This design was run with a modified .lib file in place of the original IHP SG13G2 PDK's. Gate delays, capacitances and power were changed (see the excerpt below), so these are not the results of the original IHP SG13G2. The PDK's .lef, .gds and wire RC files are unchanged.

[src/rtl/uart_tx_arbiter.sv]
// Round-robin, packet-granular arbiter sharing one uart_tx stream input among NUM_REQ sources.
// A grant lasts until the grantee's last word or MAX_BURST transfers, then re-arbitrates in IDLE.
module uart_tx_arbiter #(
   parameter int unsigned NUM_REQ       = 4,
   parameter int unsigned BITS_PER_WORD = 8,
   parameter int unsigned MAX_BURST     = 16,
   localparam int unsigned IdW          = (NUM_REQ > 1) ? $clog2(NUM_REQ) : 1,
   localparam int unsigned CntW         = $clog2(MAX_BURST + 1)
) (
   input  logic                               clk,
   input  logic                               rst,
   input  logic [NUM_REQ-1:0]                 req_valid,
   input  logic [NUM_REQ*BITS_PER_WORD-1:0]   req_data,
   input  logic [NUM_REQ-1:0]                 req_last,
   output logic [NUM_REQ-1:0]                 req_ready,
   output logic                               s_valid,
   output logic [BITS_PER_WORD-1:0]           s_data,
   input  logic                               s_ready,
   output logic [IdW-1:0]                     grant_id,
   output logic                               busy
);

   typedef enum logic [0:0] {StIdle, StBusy} state_e;

   state_e              state_q;
   logic [IdW-1:0]      grant_id_q;
   logic [IdW-1:0]      rr_ptr_q;
   logic [CntW-1:0]     word_cnt_q;

   logic                any_req;
   logic [IdW-1:0]      winner;
   logic [IdW-1:0]      cand;

   logic                in_busy;
   logic                g_valid;
   logic                g_last;
   logic [BITS_PER_WORD-1:0] g_data;
   logic                xfer;
   logic                burst_end;
   logic                pkt_end;

   // Search starts just after the last grantee, so the previous winner has lowest priority.
   always_comb begin
      any_req = 1'b0;
      winner  = '0;
      cand    = '0;
      for (int k = 1; k <= int'(NUM_REQ); k++) begin
         cand = IdW'((32'(rr_ptr_q) + unsigned'(k)) % NUM_REQ);
         if (!any_req && req_valid[cand]) begin
            any_req = 1'b1;
            winner  = cand;
         end
      end
   end

   // Select the granted source's signals.
   always_comb begin
      g_valid = 1'b0;
      g_last  = 1'b0;
      g_data  = '0;
      for (int i = 0; i < int'(NUM_REQ); i++) begin
         if (IdW'(i) == grant_id_q) begin
            g_valid = req_valid[i];
            g_last  = req_last[i];
            g_data  = req_data[i*BITS_PER_WORD +: BITS_PER_WORD];
         end
      end
   end

   assign in_busy = (state_q == StBusy);

   always_comb begin
      req_ready = '0;
      for (int i = 0; i < int'(NUM_REQ); i++) begin
         req_ready[i] = in_busy && (IdW'(i) == grant_id_q) && s_ready;
      end
   end

   assign s_valid   = in_busy && g_valid;
   assign s_data    = in_busy ? g_data : '0;
   assign xfer      = s_valid && s_ready;
   assign burst_end = (32'(word_cnt_q) + 32'd1) == MAX_BURST;
   assign pkt_end   = xfer && (g_last || burst_end);

   always_ff @(posedge clk) begin
      if (rst) begin
         state_q    <= StIdle;
         grant_id_q <= '0;
         rr_ptr_q   <= IdW'(NUM_REQ - 1);
         word_cnt_q <= '0;
      end else begin
         unique case (state_q)
            StIdle: begin
               if (any_req) begin
                  grant_id_q <= winner;
                  word_cnt_q <= '0;
                  state_q    <= StBusy;
               end
            end
            StBusy: begin
               if (xfer) begin
                  word_cnt_q <= word_cnt_q + CntW'(1);
                  if (pkt_end) begin
                     rr_ptr_q <= grant_id_q;
                     state_q  <= StIdle;
                  end
               end
            end
            default: state_q <= StIdle;
         endcase
      end
   end

   assign grant_id = grant_id_q;
   assign busy     = in_busy;

endmodule

[config.mk]
export PLATFORM = ihp-sg13g2
export DESIGN_NAME = uart_tx_arbiter
export DESIGN_NICKNAME = d
export VERILOG_FILES = /design/src/rtl/uart_tx_arbiter.sv
export SDC_FILE = /design/constraint.sdc
export NUM_CORES = 1
export LEC_CHECK = 0
export BUFFER_PORTS_ARGS = -buffer_cell sg13g2_buf_2
export CAP_MARGIN = 20
export CORE_AREA = 18 18 81 84
export DETAILED_ROUTE_END_ITERATION = 6
export DIE_AREA = 0 0 99 102
export HOLD_SLACK_MARGIN = 0.06
export LIB_FILES = /design/modified/sg13g2_stdcell_typ_1p20V_25C.lib
export PLACE_DENSITY = 0.79
export SLEW_MARGIN = 20
export SYNTH_ARGS = -nofsm -noshare
export SYNTH_HDL_FRONTEND = slang
export SYNTH_SLANG_ARGS = --single-unit
[constraint.sdc]
create_clock -name clk -period 1 [get_ports clk]
set_input_delay 0.1 -clock clk [delete_from_list [all_inputs] [get_ports clk]]
set_output_delay 0.1 -clock clk [all_outputs]
set_load 0.1 [all_outputs]
[ihp-sg13g2_excerpts/config.mk]
# From ihp-sg13g2/config.mk (excerpt)
# A value set with ?= is a default, which the design's own settings replace.
export DONT_USE_CELLS += \
sg13g2_lgcp_1 \
sg13g2_sighold \
sg13g2_slgcp_1 \
sg13g2_dfrbp_2
export IO_PLACER_V ?= Metal2
export IO_PLACER_H ?= Metal3
export CORE_MARGIN ?= 17.5
export PLACE_DENSITY ?= 0.65
export MIN_ROUTING_LAYER    ?= Metal2
export MAX_ROUTING_LAYER    ?= Metal5
[ihp-sg13g2_excerpts/tech.lef]
# From ihp-sg13g2/lef/sg13g2_tech.lef (excerpt)
LAYER Metal1
  TYPE ROUTING ;
  DIRECTION HORIZONTAL ;
  PITCH 0.42 ;
  WIDTH 0.16 ;
END Metal1
LAYER Metal2
  TYPE ROUTING ;
  DIRECTION VERTICAL ;
  PITCH 0.48 ;
  WIDTH 0.20 ;
END Metal2
LAYER Metal3
  TYPE ROUTING ;
  DIRECTION HORIZONTAL ;
  PITCH 0.42 ;
  WIDTH 0.20 ;
END Metal3
LAYER Metal4
  TYPE ROUTING ;
  DIRECTION VERTICAL ;
  PITCH 0.48 ;
  WIDTH 0.20 ;
END Metal4
LAYER Metal5
  TYPE ROUTING ;
  DIRECTION HORIZONTAL ;
  PITCH 0.42 ;
  WIDTH 0.20 ;
END Metal5
# From ihp-sg13g2/lef/sg13g2_stdcell.lef (excerpt)
SITE CoreSite
  CLASS CORE ;
  SIZE 0.48 BY 3.78 ;
END CoreSite
[ihp-sg13g2_excerpts/setRC.tcl]
# From ihp-sg13g2/setRC.tcl (excerpt)
# Resistance in kohm and capacitance in pF, per um of wire. Final timing uses extracted values instead.
set_layer_rc -layer Metal2 -resistance 2.53519E-03 -capacitance 1.69121E-04
set_layer_rc -layer Metal3 -resistance 1.54329E-03 -capacitance 1.82832E-04
set_layer_rc -layer Metal4 -resistance 6.31424E-04 -capacitance 1.66454E-04
set_layer_rc -layer Metal5 -resistance 6.84051E-04 -capacitance 8.57431E-05
set_wire_rc -signal -resistance 2.07259E-03 -capacitance 1.73072E-04
set_wire_rc -clock -resistance 2.48603E-03 -capacitance 1.44812E-04
[ihp-sg13g2_excerpts/modified/cells.lib]
/* Modified .lib (not the original IHP SG13G2 values) */
/* An excerpt, not the whole library; the values are the modified ones that the flow read. It holds,
   for a selection of cell families, the type with the most instances after synthesis of run 1. It
   also covers part of the worst setup path after layout of run 1. Delay tables are given for some
   arcs of that path, cut to the rows and columns near its slews and loads. Of an arc's conditions,
   only those that set its delay on the path are kept. Further tables are examples, with their first
   few index points only. Other cells, attributes and tables are omitted. */
/* /design/modified/sg13g2_stdcell_typ_1p20V_25C.lib (modified) */
library (sg13g2_stdcell_typ_1p20V_25C) {
  delay_model : table_lookup;
  capacitive_load_unit (1,pf);
  leakage_power_unit : "1pW";
  time_unit : "1ns";
  voltage_unit : "1V";
  nom_voltage : 1.2;
  power_lut_template (POWER_7x7ds1) {
    variable_1 : input_transition_time;
    variable_2 : total_output_net_capacitance;
  }
  lu_table_template (TIMING_DELAY_7x7ds1) {
    variable_1 : input_net_transition;
    variable_2 : total_output_net_capacitance;
  }
  power_lut_template (passive_POWER_7x1ds1) {
    variable_1 : input_transition_time;
  }
  cell (sg13g2_a21oi_1) {
    area : 9.072;
    cell_leakage_power : 69.831;
    pin (Y) {
      direction : "output";
      function : "!((A1*A2)+B1)";
      timing () {
        related_pin : "A1";
        timing_sense : negative_unate;
        timing_type : combinational;
        cell_rise (TIMING_DELAY_7x7ds1) {
          index_1 ("0.0186, 0.0966, 0.174");
          index_2 ("0.001, 0.0234, 0.039");
          values ( \
            "0.0248624, 0.0947126, 0.14243", \
            "0.0385033, 0.111916, 0.159858", \
            "0.0459704, 0.12638, 0.174932" \
          );
        }
      }
    }
    pin (A1) {
      direction : "input";
      capacitance : 0.0030742;
    }
    pin (A2) {
      direction : "input";
      capacitance : 0.00311048;
    }
    pin (B1) {
      direction : "input";
      capacitance : 0.00293586;
    }
  }
  cell (sg13g2_and2_1) {
    area : 9.072;
    cell_leakage_power : 85.3182;
    pin (X) {
      direction : "output";
      function : "(A*B)";
      internal_power () {
        related_pin : "B";
        rise_power (POWER_7x7ds1) {
          index_1 ("0.0186, 0.0966, 0.174");
          index_2 ("0.001, 0.0234");
          values ( \
            "0.00532401, 0.00559822", \
            "0.00515604, 0.00540151", \
            "0.00512544, 0.00533006" \
          );
        }
      }
    }
    pin (A) {
      direction : "input";
      capacitance : 0.00249171;
    }
    pin (B) {
      direction : "input";
      capacitance : 0.0024854;
    }
  }
  cell (sg13g2_and2_2) {
    area : 10.8864;
    pin (X) {
      direction : "output";
      function : "(A*B)";
      timing () {
        related_pin : "B";
        timing_sense : positive_unate;
        timing_type : combinational;
        cell_fall (TIMING_DELAY_7x7ds1) {
          index_1 ("0.0186, 0.0966, 0.174");
          index_2 ("0.001, 0.0468");
          values ( \
            "0.0685372, 0.128037", \
            "0.105014, 0.165313", \
            "0.130851, 0.193019" \
          );
        }
      }
    }
    pin (A) {
      direction : "input";
      capacitance : 0.00248787;
    }
    pin (B) {
      direction : "input";
      capacitance : 0.00250216;
    }
  }
  cell (sg13g2_buf_1) {
    area : 7.2576;
    cell_leakage_power : 92.6663;
    pin (X) {
      direction : "output";
      function : "A";
      timing () {
        related_pin : "A";
        timing_sense : positive_unate;
        timing_type : combinational;
        cell_rise (TIMING_DELAY_7x7ds1) {
          index_1 ("0.0966, 0.174");
          index_2 ("0.039, 0.0648");
          values ( \
            "0.102224, 0.140286", \
            "0.113602, 0.151728" \
          );
        }
      }
    }
    pin (A) {
      direction : "input";
      capacitance : 0.00215022;
    }
  }
  cell (sg13g2_buf_2) {
    area : 9.072;
    pin (X) {
      direction : "output";
      function : "A";
      timing () {
        related_pin : "A";
        timing_sense : positive_unate;
        timing_type : combinational;
        cell_fall (TIMING_DELAY_7x7ds1) {
          index_1 ("0.0186, 0.0966, 0.174");
          index_2 ("0.078, 0.1296, 0.216");
          values ( \
            "0.0835842, 0.114048, 0.164871", \
            "0.103547, 0.133992, 0.184799", \
            "0.11728, 0.14772, 0.198509" \
          );
        }
      }
    }
    pin (A) {
      direction : "input";
      capacitance : 0.0024883;
    }
  }
  cell (sg13g2_dfrbpq_1) {
    area : 48.9888;
    cell_leakage_power : 449.254;
    pin (Q) {
      direction : "output";
      function : "IQ";
    }
    pin (CLK) {
      direction : "input";
      capacitance : 0.00354519;
      internal_power () {
        rise_power (passive_POWER_7x1ds1) {
          index_1 ("0.0186, 0.0966");
          values ( \
            "0.00684902, 0.00660951" \
          );
        }
      }
    }
    pin (D) {
      direction : "input";
      capacitance : 0.00181711;
    }
    pin (RESET_B) {
      direction : "input";
      capacitance : 0.00651092;
    }
    ff (IQ,IQN) {
      clear : "RESET_B'";
      clocked_on : "CLK";
      next_state : "D";
    }
  }
  cell (sg13g2_dfrbpq_2) {
    area : 50.8032;
    pin (Q) {
      direction : "output";
      function : "IQ";
      timing () {
        related_pin : "CLK";
        timing_sense : non_unate;
        timing_type : rising_edge;
        cell_rise (TIMING_DELAY_7x7ds1) {
          index_1 ("0.0186, 0.0966");
          index_2 ("0.001, 0.0468");
          values ( \
            "0.164129, 0.23446", \
            "0.200927, 0.271249" \
          );
        }
      }
    }
    pin (CLK) {
      direction : "input";
      capacitance : 0.0035572;
    }
    pin (D) {
      direction : "input";
      capacitance : 0.0018218;
    }
    pin (RESET_B) {
      direction : "input";
      capacitance : 0.00656732;
    }
    ff (IQ,IQN) {
      clear : "RESET_B'";
      clocked_on : "CLK";
      next_state : "D";
    }
  }
  cell (sg13g2_inv_1) {
    area : 5.4432;
    cell_leakage_power : 55.4428;
    pin (Y) {
      direction : "output";
      function : "!(A)";
      timing () {
        related_pin : "A";
        timing_sense : negative_unate;
        timing_type : combinational;
        cell_rise (TIMING_DELAY_7x7ds1) {
          index_1 ("0.0186, 0.0966");
          index_2 ("0.001, 0.0234, 0.039");
          values ( \
            "0.0106936, 0.0441464, 0.0666312", \
            "0.0207134, 0.0662371, 0.0896178" \
          );
        }
      }
    }
    pin (A) {
      direction : "input";
      capacitance : 0.0029248;
    }
  }
  cell (sg13g2_mux4_1) {
    area : 38.1024;
    cell_leakage_power : 367.33;
    pin (X) {
      direction : "output";
      function : "(A0*(!S0*!S1))+(A1*(S0*!S1))+(A2*(!S0*S1))+(A3*(S0*S1))";
      timing () {
        related_pin : "S0";
        timing_sense : negative_unate;
        timing_type : combinational;
        when : "(A2 * !A3 * S1)";
        cell_fall (TIMING_DELAY_7x7ds1) {
          index_1 ("0.0186, 0.0966, 0.174");
          index_2 ("0.001, 0.0234");
          values ( \
            "0.16561, 0.234412", \
            "0.199264, 0.267946", \
            "0.220732, 0.28934" \
          );
        }
      }
      internal_power () {
        related_pin : "S1";
        rise_power (POWER_7x7ds1) {
          index_1 ("0.0186, 0.0966");
          index_2 ("0.001, 0.0234, 0.039");
          values ( \
            "0.00535426, 0.00556968, 0.00560259", \
            "0.00556551, 0.00582643, 0.00584357" \
          );
        }
      }
    }
    pin (A0) {
      direction : "input";
      capacitance : 0.00317194;
    }
    pin (A1) {
      direction : "input";
      capacitance : 0.0031461;
    }
    pin (A2) {
      direction : "input";
      capacitance : 0.0031704;
    }
    pin (A3) {
      direction : "input";
      capacitance : 0.0032408;
    }
    pin (S0) {
      direction : "input";
      capacitance : 0.00940361;
    }
    pin (S1) {
      direction : "input";
      capacitance : 0.00572058;
    }
  }
  cell (sg13g2_nand2_1) {
    area : 7.2576;
    cell_leakage_power : 72.3086;
    pin (Y) {
      direction : "output";
      function : "!(A*B)";
      timing () {
        related_pin : "A";
        timing_sense : negative_unate;
        timing_type : combinational;
        cell_rise (TIMING_DELAY_7x7ds1) {
          index_1 ("0.0186, 0.0966, 0.174");
          index_2 ("0.001, 0.0234");
          values ( \
            "0.0159026, 0.0608022", \
            "0.0305939, 0.0906591", \
            "0.0379255, 0.114316" \
          );
        }
      }
    }
    pin (A) {
      direction : "input";
      capacitance : 0.00378057;
    }
    pin (B) {
      direction : "input";
      capacitance : 0.00390134;
    }
  }
  cell (sg13g2_nor2_1) {
    area : 7.2576;
    cell_leakage_power : 89.5574;
    pin (Y) {
      direction : "output";
      function : "!(A+B)";
      timing () {
        related_pin : "A";
        timing_sense : negative_unate;
        timing_type : combinational;
        cell_rise (TIMING_DELAY_7x7ds1) {
          index_1 ("0.0186, 0.0966, 0.174");
          index_2 ("0.001, 0.0234");
          values ( \
            "0.0364947, 0.150438", \
            "0.0570812, 0.177515", \
            "0.0682672, 0.201141" \
          );
        }
      }
    }
    pin (A) {
      direction : "input";
      capacitance : 0.00337515;
    }
    pin (B) {
      direction : "input";
      capacitance : 0.00324016;
    }
  }
  cell (sg13g2_o21ai_1) {
    area : 9.072;
    cell_leakage_power : 106.378;
    pin (Y) {
      direction : "output";
      function : "!((A1+A2)*B1)";
      timing () {
        related_pin : "A1";
        timing_sense : negative_unate;
        timing_type : combinational;
        cell_rise (TIMING_DELAY_7x7ds1) {
          index_1 ("0.0186, 0.0966");
          index_2 ("0.001, 0.0234");
          values ( \
            "0.0367628, 0.122995", \
            "0.0524416, 0.140818" \
          );
        }
      }
    }
    pin (A1) {
      direction : "input";
      capacitance : 0.003911;
    }
    pin (A2) {
      direction : "input";
      capacitance : 0.0038751;
    }
    pin (B1) {
      direction : "input";
      capacitance : 0.00372317;
    }
  }
  cell (sg13g2_or2_1) {
    area : 9.072;
    cell_leakage_power : 82.7244;
    pin (X) {
      direction : "output";
      function : "(A+B)";
      timing () {
        related_pin : "A";
        timing_sense : positive_unate;
        timing_type : combinational;
        cell_rise (TIMING_DELAY_7x7ds1) {
          index_1 ("0.0186, 0.0966");
          index_2 ("0.001, 0.0234");
          values ( \
            "0.0535484, 0.116224", \
            "0.0888539, 0.152027" \
          );
        }
      }
    }
    pin (A) {
      direction : "input";
      capacitance : 0.00274031;
    }
    pin (B) {
      direction : "input";
      capacitance : 0.0025498;
    }
  }
  cell (sg13g2_tiehi) {
    area : 7.2576;
    cell_leakage_power : 63.292;
    pin (L_HI) {
      direction : "output";
      function : "1";
    }
  }
  cell (sg13g2_xor2_1) {
    area : 14.5152;
    cell_leakage_power : 99.8012;
    pin (X) {
      direction : "output";
      function : "(A^B)";
      timing () {
        related_pin : "A";
        timing_sense : non_unate;
        timing_type : combinational;
        cell_rise (TIMING_DELAY_7x7ds1) {
          index_1 ("0.0186, 0.0966");
          index_2 ("0.001, 0.0234, 0.039");
          values ( \
            "0.0322994, 0.104867, 0.154568", \
            "0.0480368, 0.123072, 0.172935" \
          );
        }
      }
    }
    pin (A) {
      direction : "input";
      capacitance : 0.00586018;
    }
    pin (B) {
      direction : "input";
      capacitance : 0.00523832;
    }
  }
}
(results with the modified .lib)
=== Cells and area after synthesis of run 1, for the excerpt's cell types ===
{| class="wikitable"
|+ Instances and area
! library cell !! count !! area (um^2)
|-
| and2_1 || 12 || 108.9
|-
| dfrbpq_1 || 10 || 489.9
|-
| mux4_1 || 10 || 381.0
|-
| nor2_1 || 10 || 72.6
|-
| or2_1 || 7 || 63.5
|-
| o21ai_1 || 5 || 45.4
|-
| nand2_1 || 5 || 36.3
|-
| a21oi_1 || 3 || 27.2
|-
| buf_1 || 3 || 21.8
|-
| inv_1 || 3 || 16.3
|-
| buf_2 || 2 || 18.1
|-
| xor2_1 || 1 || 14.5
|-
| and2_2 || 1 || 10.9
|-
| tiehi || 1 || 7.3
|-
| types not in the excerpt (13) || 24 || 315.7
|-
| total || 97 || 1629.3
|}

=== Worst setup path after layout of run 1, arc by arc ===
Extracted parasitics: loads include the wires, and delays are computed at the effective capacitance, not at the whole load.

* Path type: register -> output
* Clock arrival at the launching flip-flop: 0.0819 ns

{| class="wikitable"
|+ Arcs
! library cell !! timing arc !! edges !! input wire delay (ns) !! input transition (ns) !! fanout !! load capacitance (pF) !! cell delay (ns) !! arrival at the output (ns)
|-
| dfrbpq_2 || CLK->Q || rise->rise || 0.0000 || 0.0322 || 7 || 0.0467 || 0.2404 || 0.3223
|-
| buf_1 || A->X || rise->rise || 0.0005 || 0.1001 || 5 || 0.0536 || 0.1240 || 0.4467
|-
| mux4_1 || S0->X || rise->fall || 0.0004 || 0.1180 || 1 || 0.0037 || 0.2136 || 0.6607
|-
| and2_2 || B->X || fall->fall || 0.0000 || 0.0345 || 1 || 0.0031 || 0.0787 || 0.7394
|-
| buf_2 || A->X || fall->fall || 0.0000 || 0.0202 || 1 || 0.1027 || 0.0976 || 0.8370
|}

* Arrival: 0.8384 ns
* Data required time: 0.9000 ns
* Path slack: 0.0616 ns

(results with the modified .lib)
==> flow_metrics.py, run 1 <==
metrics = {
    "pwr": {
        "clkPwrFrac_pct": 12.7,
        "p_leak_nw": 127,
        "combPwrFrac_pct": 54.3,
        "power_w": 0.00114,
        "p_int_w": 0.000572,
        "power_per_cell_area_nw_per_um2": 503,
        "seqPwrFrac_pct": 33.0,
        "swShare_pct": 49.8,
        "power_switching_w": 0.000566,
        "max-vdd-ir-drop_uv": 4570,
    },
    "placed_design": {
        "detailed_place_hpwl_um": 3920,
        "dp_cells": 165,
        "placement.io_buffers": 58,
        "place_area_um2": 2230,
        "gp_congestion": 0.551,
    },
    "floorplanning": {
        "die_w_um": 99,
        "core_um2": 4010,
        "die_y_um": 102,
        "num_rows": 17,
        "ios": 59,
        "dieArea_um2": 10100,
        "start_util_pct": 40.6,
        "taps": 0,
    },
    "outcome": {
        "status": "completed",
    },
    "grt": {
        "antenna_found_initial": 0,
        "gr-usage-all-layers_pct": 6.01,
        "grt-ovfl-total": 0,
        "grt_pass1_vias": 969,
        "grt_start_max_net_pins": 9,
        "grt_pass1_wl_um": 6570,
    },
    "sta": {
        "fin_crit_sh_pct": 93.8,
        "skew_ns": 0.00410,
        "maxSlewViolCount": 0,
        "rsz0062_at_grt": "false",
        "fin_crit_ns": 0.938,
        "hold_viol_final": 0,
        "worst_hold_slack_ns": 0.112,
        "setup_violations": 0,
        "tightest_slew_ns": 0.130,
        "finalSetupTns_ns": 0,
        "fmax_ghz": 1.07,
        "drv_fanout": 0,
        "max_slew_margin_pct": 94.8,
    },
    "routing": {
        "metal2_length_um": 2120,
        "drtIter0Drc": 33,
        "wl_metal3_um": 2340,
        "wl_metal4_um": 48,
        "vias": 889,
        "viasPerCell": 5.26,
        "first_pass_iters": 4,
        "routed_wl_um": 4500,
        "route.detailed.drc": 0,
        "antenna_left": 0,
        "wl_per_cell_um": 26.6,
    },
    "cts": {
        "numCtsBuffers": 3,
        "clock-sinks": 10,
        "htree_levels": 1,
        "clk_latency_ns": 0.09,
        "cts_tree": "done",
        "cts.clk_slew.worst_paths_ns": 0.03,
        "cts_resized": 0,
        "cts-root-buf": "buf_2",
        "cts_buffer_depth": 2,
        "postCtsSetupRepairBufs": 0,
        "cts_hold_buf": 0,
    },
    "worst_setup_path": {
        "arrival_ns": 0.84,
        "worstPathMaxFanout": 7,
        "crit_required_ns": 0.90,
        "crit_path_end_kind": "primary output",
        "worstSetupPathType": "flip-flop to primary output",
        "crit_path_start_kind": "flip-flop",
    },
    "cells_and_area": {
        "mostFrequentLayoutCell": "buf_2",
        "area_growth_pct": 38.9,
        "multi_input_area_um2": 1070,
        "layout_common_cells": "buf_2, mux4_1, tiehi",
        "diodes": 0,
        "stdcell_area_um2": 2260,
        "regArea_um2": 495,
        "nets": 213,
        "fill_cells": 223,
        "fin_cells": 169,
        "layout-drive-gt1-share_pct": 45.0,
    },
    "logic_synthesis": {
        "yosys.cell_types.count": 27,
        "ys_warn_count": 1,
        "synth_top_area_share_pct": 30.1,
        "synth_area_leader_cell": "dfrbpq_1",
        "ys_ff_latch": 10,
        "synthTopCellsByArea": "dfrbpq_1, mux4_1, and2_1",
        "avgSynthCellArea_um2": 16.8,
        "synth_cells": 97,
        "seq_area_frac_synth_pct": 30.1,
        "synth_area_um2": 1630,
    },
    "flow_run": {
        "cap_violations": 0,
    },
    "hold_path": {
        "min_path_type": "input port to flip-flop",
    },
}
-- flip-flops by register name (all words and copies together) (netlist names) --
register    cells
grant_id        2
busy            1
word_cnt_q      5
rr_ptr_q        2
-- Yosys cell counts, drive strengths merged --
cell type	number
nor3	3
and2	13
nand2	5
nand3b	1
a21oi	3
nor2b	1
inv	3
or4	1
nand4	3
mux2	3
a22oi	1
a221oi	2
xor2	1
nand2b	3
o21ai	5
tiehi	1
or2	7
mux4	10
dfrbpq	10
a21o	1
buf	6
and3	1
nor2	10
nand3	3
-- critical path, stage by stage, from the launching register on --
cell and delay [ns]:
dfrbpq_2 0.24, buf_1 0.12, mux4_1 0.21, and2_2 0.08
buf_2 0.10
-- cells by family (layout without fill, tap and decap cells) --
family | Yosys count | count (layout) | synth area share [%]
AOI/OAI and AO/OA | 12 | 12 | 7.68
muxes | 13 | 13 | 26.7
other | 1 | 10 | 0.445
buffers and inverters | 9 | 72 | 6.24
xor gates and xnor gates | 1 | 1 | 0.891
DFF | 10 | 10 | 30.1
and+or+nand+nor | 51 | 51 | 28.0
-- per-stage QoR --
stage / setup slack [ns] / util (%)
after floorplan: -0.0361 / -
after global placement: 0.149 / 55.6
after detailed placement: 0.116 / 55.6
after CTS: 0.0508 / 56.4
after global routing: 0.0180 / 56.4
final: 0.0616 / 56.4
-- routing by layer --
| metal | track usage (%) | part of all wire (%) | up-vias |
|---|---|---|---|
| Metal1 | - | - | 502 |
| Metal2 | 14.4 | 47 | 380 |
| Metal3 | 10.0 | 52 | 7 |
| Metal4 | 0 | 1.1 | 0 |
| Metal5 | 0 | 0 | - |
-- final timing paths --
path	from	end	slack [ns]	cells past startpoint
worst min-delay path	rst	grant_id[1]$_SDFFE_PP0P_	0.11	2
worst min register to register	word_cnt_q[3]$_SDFFE_PP0P_	word_cnt_q[3]$_SDFFE_PP0P_	0.28	2
worst max register to register	grant_id[0]$_SDFFE_PP0P_	rr_ptr_q[1]$_SDFFE_PP1P_	0.10	4
worst max-delay path	grant_id[1]$_SDFFE_PP0P_	s_data[5]	0.06	4
-- power by group through the flow --
stage,Combinational [W],Clock [W],Sequential (W)
after detailed placement,0.000617,0,0.000380
after global placement,0.000607,0,0.000379
after global routing,0.000649,0.000167,0.000379
final,0.000618,0.000144,0.000376
after floorplan,0.000458,0,0.000426
after CTS,0.000618,0.000150,0.000377
-- area by class of cell --
| cell class | instances | area share (%) |
|---|---|---|
| multi-input cells | 77 | 47.1 |
| repair buffers | 65 | 25.6 |
| flip-flops and latches | 10 | 21.9 |
| tie cells | 10 | 3.21 |
| clock buffers | 4 | 1.52 |
| inverters | 3 | 0.722 |
No activity file was read; power rests on OpenSTA's default activity.
==> run 2, diff against run 1 <==
--- a/config.mk
+++ b/config.mk
@@ -5,14 +5,14 @@
 export SDC_FILE = /design/constraint.sdc
 export NUM_CORES = 1
 export LEC_CHECK = 0
+export ABC_AREA = 1
 export BUFFER_PORTS_ARGS = -buffer_cell sg13g2_buf_2
 export CAP_MARGIN = 20
-export CORE_AREA = 18 18 81 84
+export CORE_UTILIZATION = 46
 export DETAILED_ROUTE_END_ITERATION = 6
-export DIE_AREA = 0 0 99 102
 export HOLD_SLACK_MARGIN = 0.06
 export LIB_FILES = /design/modified/sg13g2_stdcell_typ_1p20V_25C.lib
-export PLACE_DENSITY = 0.79
+export PLACE_DENSITY = 0.82
 export SLEW_MARGIN = 20
 export SYNTH_ARGS = -nofsm -noshare
 export SYNTH_HDL_FRONTEND = slang
(results with the modified .lib)
==> run 2 against run 1 <==
  * Maximum frequency rose by 6.4%
  * Sequential power grew 1%
  * Via count grew 46%
  * Wire length increased by 7.9%
  * Count of clock-buffer cells in the layout unchanged
  * Synthesized cell count up 91%
  * Clock power hardly changed
  * Global-route usage grew 1.1 points
  * Critical path type is now flip-flop to flip-flop
  * Critical endpoint is now word_cnt_q[2]$_SDFFE_PP0P_
  * Largest cell class unchanged
==> flow_metrics.py, run 2 <==
metrics = {
    "outcome": {
        "status": "completed",
    },
    "routing": {
        "drtIter0Drc": 68,
        "vias": 1301,
        "wl_per_cell_um": 18.8,
        "wl_metal4_um": 76,
        "antenna_left": 0,
        "route.detailed.drc": 0,
        "routed_wl_um": 4860,
        "first_pass_iters": 4,
        "metal2_length_um": 2780,
        "viasPerCell": 5.04,
        "wl_metal3_um": 2000,
    },
    "pwr": {
        "seqPwrFrac_pct": 33.6,
        "p_leak_nw": 88.8,
        "combPwrFrac_pct": 53.6,
        "clkPwrFrac_pct": 12.8,
        "swShare_pct": 52.7,
        "power_switching_w": 0.000598,
        "p_int_w": 0.000536,
        "max-vdd-ir-drop_uv": 6740,
        "power_per_cell_area_nw_per_um2": 434,
    },
    "floorplanning": {
        "ios": 59,
        "num_rows": 16,
        "die_y_um": 100,
        "taps": 0,
        "core_um2": 3920,
        "start_util_pct": 49.8,
        "die_w_um": 100,
        "dieArea_um2": 10000,
    },
    "cells_and_area": {
        "layout-drive-gt1-share_pct": 34.9,
        "regMostFlops": "word_cnt_q",
        "largest_register_ffs": 5,
        "regArea_um2": 495,
        "area_growth_pct": 33.8,
        "mostFrequentLayoutCell": "buf_2",
        "fin_cells": 258,
        "nets": 302,
        "layout_common_cells": "buf_2, nand2_1, inv_1",
        "fill_cells": 237,
        "multi_input_area_um2": 1200,
        "diodes": 0,
    },
    "placed_design": {
        "detailed_place_hpwl_um": 4210,
        "dp_cells": 254,
        "placement.io_buffers": 58,
        "pre_cts_slack_ns": 0.133,
        "gp_congestion": 0.462,
    },
    "cts": {
        "cts_resized": 0,
        "cts_buffer_depth": 2,
        "cts_hold_buf": 0,
        "cts-root-buf": "buf_2",
        "cts.clk_slew.worst_paths_ns": 0.03,
        "postCtsSetupRepairBufs": 0,
        "htree_levels": 1,
        "cts_tree": "done",
        "numCtsBuffers": 3,
        "clk_latency_ns": 0.09,
        "clock-sinks": 10,
    },
    "logic_synthesis": {
        "yosys.cell_types.count": 23,
        "seq_area_frac_synth_pct": 25.1,
        "synthTopCellsByArea": "dfrbpq_1, nand2_1, a21oi_1",
        "ys_ff_latch": 10,
        "synth_area_leader_cell": "dfrbpq_1",
        "ys_warn_count": 1,
        "synth_common_cells": "nand2_1, inv_1, a21oi_1, o21ai_1, dfrbpq_1",
        "synthFlopType": "dfrbpq_1",
        "synth_cells": 185,
        "synth_top_area_share_pct": 25.1,
        "avgSynthCellArea_um2": 10.6,
        "synth_area_um2": 1950,
        "yosysMostFrequentCell": "nand2_1",
    },
    "worst_setup_path": {
        "worst-path-buf-inv": 3,
        "r2r_cells": 10,
        "crit_cells": 10,
        "reg2reg_from": "rr_ptr_q[0]$_SDFFE_PP1P_",
        "cp_common_cell": "nand2_1",
        "worstPathMaxFanout": 8,
        "worstSetupPathType": "flip-flop to flip-flop",
        "path_cells": "inv_4 > nand2_1 > nand2_1 > nor2_2 > a21oi_2 > inv_1 > nand2_2 > inv_2 > nand2_1 > a21oi_1",
        "crit_required_ns": 0.97,
        "crit_path_start_kind": "flip-flop",
        "crit_path_end_kind": "flip-flop",
        "r2r_setup_slack_ns": 0.12,
        "cpPeakStageDelay_ns": 0.31,
        "r2r-end": "word_cnt_q[2]$_SDFFE_PP0P_",
        "crit_family": "flip-flops",
        "slowest_stage": "dfrbpq_1",
        "arrival_ns": 0.86,
    },
    "sta": {
        "drv_fanout": 0,
        "fin_crit_ns": 0.882,
        "rsz0062_at_grt": "false",
        "setup_violations": 0,
        "setup_ws_ns": 0.118,
        "hold_viol_final": 0,
        "fmax_ghz": 1.13,
        "maxSlewViolCount": 0,
        "fin_crit_sh_pct": 88.2,
        "tightest_slew_ns": 0.218,
        "worst_hold_slack_ns": 0.112,
        "max_slew_margin_pct": 91.3,
        "skew_ns": 0.000304,
    },
    "grt": {
        "grt_pass1_vias": 1333,
        "grt_start_max_net_pins": 9,
        "grt-ovfl-total": 0,
        "antenna_found_initial": 0,
        "grt_pass1_wl_um": 7910,
        "gr-usage-all-layers_pct": 7.14,
    },
    "hold_path": {
        "hp-start": "rst",
        "holdPathEnd": "word_cnt_q[4]$_SDFFE_PP0P_",
        "whs_path_depth": 2,
        "min_path_type": "input port to flip-flop",
    },
    "flow_run": {
        "cap_violations": 0,
    },
}
-- run 2: cell count changes in the layout (fill, tap and decap cells not counted), moves of 7 or more --
cell,delta
and2_1,-7
a21oi_2,+11
a21oi_1,+20
o21ai_1,+16
inv_1,+36
or2_1,-7
a22oi_1,+7
nand2_1,+36
mux4_1,-10
-- run 2: how the worst max path moves through the flow --
stage	start	end	slack, ns
after floorplan	busy$_SDFF_PP0_	req_ready[0]	-0.03
after global placement	rr_ptr_q[0]$_SDFFE_PP1P_	word_cnt_q[1]$_SDFFE_PP0P_	0.15
after detailed placement	rr_ptr_q[0]$_SDFFE_PP1P_	word_cnt_q[1]$_SDFFE_PP0P_	0.13
after CTS	grant_id[0]$_SDFFE_PP0P_	s_data[0]	0.13
after global routing	rr_ptr_q[0]$_SDFFE_PP1P_	word_cnt_q[1]$_SDFFE_PP0P_	0.02
final	rr_ptr_q[0]$_SDFFE_PP1P_	word_cnt_q[2]$_SDFFE_PP0P_	0.12
-- run 2: power groups by stage --
| stage | registers [W] | clock network (W) | logic, W |
|---|---|---|---|
| global route | 0.000385 | 0.000165 | 0.000662 |
| global placement | 0.000382 | 0 | 0.000601 |
| CTS | 0.000380 | 0.000149 | 0.000608 |
| floorplan | 0.000421 | 0 | 0.000443 |
| finish | 0.000381 | 0.000145 | 0.000608 |
| detailed placement | 0.000383 | 0 | 0.000606 |
-- run 2: layer usage --
| metal | up-vias | global-route usage, % | part of all wire (%) |
|---|---|---|---|
| Metal5 | - | 0 | 0 |
| Metal4 | 0 | 0 | 1.6 |
| Metal3 | 14 | 10.2 | 41 |
| Metal2 | 555 | 19.5 | 57 |
| Metal1 | 732 | - | - |
-- run 2: logic make-up after synthesis --
logic type	share of synthesized area (%)
compound gates	30.6
xor+xnor	0.744
buf+inv	16.7
flops	25.1
other cells	0.372
simple gates	26.5
-- run 2: cell type report --
class / instances / area share (%)
tie: 10 / 2.78
inverter: 42 / 9.24
sequential: 10 / 19.0
multi-input combinational: 128 / 45.9
clock buffer: 4 / 1.32
timing repair buffer: 64 / 21.8
-- run 2: stage by stage --
stage,instance area [um2],utilization [%],power [W],setup TNS (ns)
finish,2610,66.7,0.00113,0
global route,2610,66.7,0.00121,0
CTS,2610,66.7,0.00114,0
detailed placement,2580,65.8,0.000990,0
global placement,2580,65.8,0.000983,0
floorplan,2090,-,0.000865,-0.0277
==> run 3, diff against run 2 <==
--- a/config.mk
+++ b/config.mk
@@ -13,6 +13,7 @@
 export HOLD_SLACK_MARGIN = 0.06
 export LIB_FILES = /design/modified/sg13g2_stdcell_typ_1p20V_25C.lib
 export PLACE_DENSITY = 0.82
+export RECOVER_POWER = 50
 export SLEW_MARGIN = 20
 export SYNTH_ARGS = -nofsm -noshare
 export SYNTH_HDL_FRONTEND = slang
(results with the modified .lib)
==> run 3 against run 2 <==
  * Utilization decreased by 0.69 points
  * Sequential share of layout area increased by 0.20 points
  * Global-route usage unchanged
  * First-iteration DRC count decreased by 25%
  * Largest cell class unchanged
==> flow_metrics.py, run 3 (synthesis results as in run 2) <==
metrics = {
    "pwr": {
        "max-vdd-ir-drop_uv": 6600,
        "seqPwrFrac_pct": 33.7,
        "clkPwrFrac_pct": 12.9,
        "swShare_pct": 52.8,
        "combPwrFrac_pct": 53.4,
        "power_switching_w": 0.000594,
        "p_leak_nw": 88.9,
        "power_per_cell_area_nw_per_um2": 435,
        "p_int_w": 0.000531,
    },
    "sta": {
        "tightest_slew_ns": 0.228,
        "setup_violations": 0,
        "maxSlewViolCount": 0,
        "hold_viol_final": 0,
        "max_slew_margin_pct": 90.9,
        "fmax_ghz": 1.13,
        "finalSetupTns_ns": 0,
        "setup_ws_ns": 0.118,
        "drv_fanout": 0,
        "fin_crit_ns": 0.882,
        "fin_crit_sh_pct": 88.2,
        "rsz0062_at_grt": "false",
        "skew_ns": 0.000351,
    },
    "worst_setup_path": {
        "crit_path_start": "grant_id[0]$_SDFFE_PP0P_",
        "crit_path_end_kind": "primary output",
        "r2r_setup_slack_ns": 0.12,
        "r2r_cells": 10,
        "arrival_ns": 0.78,
        "reg2reg_from": "rr_ptr_q[0]$_SDFFE_PP1P_",
        "worstPathMaxFanout": 8,
        "worstSetupPathType": "flip-flop to primary output",
        "crit_required_ns": 0.90,
        "r2r-end": "word_cnt_q[2]$_SDFFE_PP0P_",
        "crit_path_start_kind": "flip-flop",
    },
    "floorplanning": {
        "core_um2": 3920,
        "die_y_um": 100,
        "num_rows": 16,
        "dieArea_um2": 10000,
        "ios": 59,
        "start_util_pct": 49.8,
        "die_w_um": 100,
        "taps": 0,
    },
    "routing": {
        "first_pass_iters": 4,
        "route.detailed.drc": 0,
        "wl_per_cell_um": 18.8,
        "vias": 1300,
        "routed_wl_um": 4840,
        "antenna_left": 0,
        "drtIter0Drc": 51,
        "wl_metal3_um": 1990,
        "viasPerCell": 5.04,
        "wl_metal4_um": 55,
        "metal2_length_um": 2800,
    },
    "cts": {
        "postCtsSetupRepairBufs": 0,
        "cts_hold_buf": 0,
        "cts_buffer_depth": 2,
        "clk_latency_ns": 0.09,
        "numCtsBuffers": 3,
        "htree_levels": 1,
        "cts-root-buf": "buf_2",
        "cts_tree": "done",
        "cts.clk_slew.worst_paths_ns": 0.03,
        "clock-sinks": 10,
        "cts_resized": 0,
    },
    "cells_and_area": {
        "mostFrequentLayoutCell": "buf_2",
        "layout_common_cells": "buf_2, nand2_1, inv_1",
        "area_growth_pct": 32.4,
        "nets": 302,
        "regMostFlops": "word_cnt_q",
        "diodes": 0,
        "layout-drive-gt1-share_pct": 31.4,
        "fill_cells": 243,
        "largest_register_ffs": 5,
    },
    "hold_path": {
        "hp-start": "rst",
        "whs_path_depth": 2,
        "min_path_type": "input port to flip-flop",
        "holdPathEnd": "word_cnt_q[4]$_SDFFE_PP0P_",
    },
    "placed_design": {
        "gp_congestion": 0.462,
        "pre_cts_slack_ns": 0.133,
        "detailed_place_hpwl_um": 4210,
        "placement.io_buffers": 58,
    },
    "grt": {
        "grt_pass1_wl_um": 7910,
        "gr-usage-all-layers_pct": 7.14,
        "grt_pass1_vias": 1333,
        "antenna_found_initial": 0,
        "grt-ovfl-total": 0,
        "grt_start_max_net_pins": 9,
    },
    "flow_run": {
        "cap_violations": 0,
    },
    "outcome": {
        "status": "completed",
    },
}
==> run 3: worst max-delay path by stage <==
stage	to	slack, ns	cells past startpoint
4_1_cts	s_data[0]	0.13	8
2_1_floorplan	req_ready[0]	-0.03	2
3_5_place_dp	word_cnt_q[1]$_SDFFE_PP0P_	0.13	10
6_report	s_data[1]	0.12	5
3_3_place_gp	word_cnt_q[1]$_SDFFE_PP0P_	0.15	10
5_1_grt	word_cnt_q[1]$_SDFFE_PP0P_	0.02	10
==> run 3: metrics by stage <==
| step | instance area (um2) | instances | total power [W] | util (%) | hold slack, ns |
|---|---|---|---|---|---|
| after global routing | 2590 | 258 | 0.00120 | 66.0 | 0.109 |
| after global placement | 2580 | 254 | 0.000983 | 65.8 | 0.206 |
| after detailed placement | 2580 | 254 | 0.000990 | 65.8 | 0.205 |
| final | 2590 | 258 | 0.00113 | 66.0 | 0.112 |
| after floorplan | 2090 | 194 | 0.000865 | - | 0.143 |
| after CTS | 2610 | 258 | 0.00114 | 66.7 | 0.110 |
==> run 3: critical path, stage by stage (launching register included) <==
cell,delay (ns)
dfrbpq_2,0.23
nor2_1,0.15
buf_1,0.11
a22oi_1,0.06
a21oi_2,0.04
buf_2,0.11
==> run 3: routing by layer <==
| metal | GRT usage (%) | part of all wire, % |
|---|---|---|
| Metal4 | 0 | 1.1 |
| Metal2 | 19.5 | 58 |
| Metal5 | 0 | 0 |
| Metal3 | 10.2 | 41 |
==> run 3: power by group through the flow <==
| stage | Sequential, W | Combinational, W | Clock, W |
|---|---|---|---|
| after detailed placement | 0.000383 | 0.000606 | 0 |
| after global routing | 0.000383 | 0.000655 | 0.000165 |
| final | 0.000379 | 0.000601 | 0.000145 |
| after CTS | 0.000380 | 0.000608 | 0.000149 |
| after floorplan | 0.000421 | 0.000443 | 0 |
| after global placement | 0.000382 | 0.000601 | 0 |
==> run 3: cell type report <==
class / count / area, um2 / share of cell area [%]
flip-flops and latches: 10 / 495 / 19.2
tie cells: 10 / 72.6 / 2.81
multi-input cells: 128 / 1190 / 45.9
repair buffers: 64 / 561 / 21.7
inverters: 42 / 236 / 9.12
clock buffers: 4 / 34.5 / 1.33
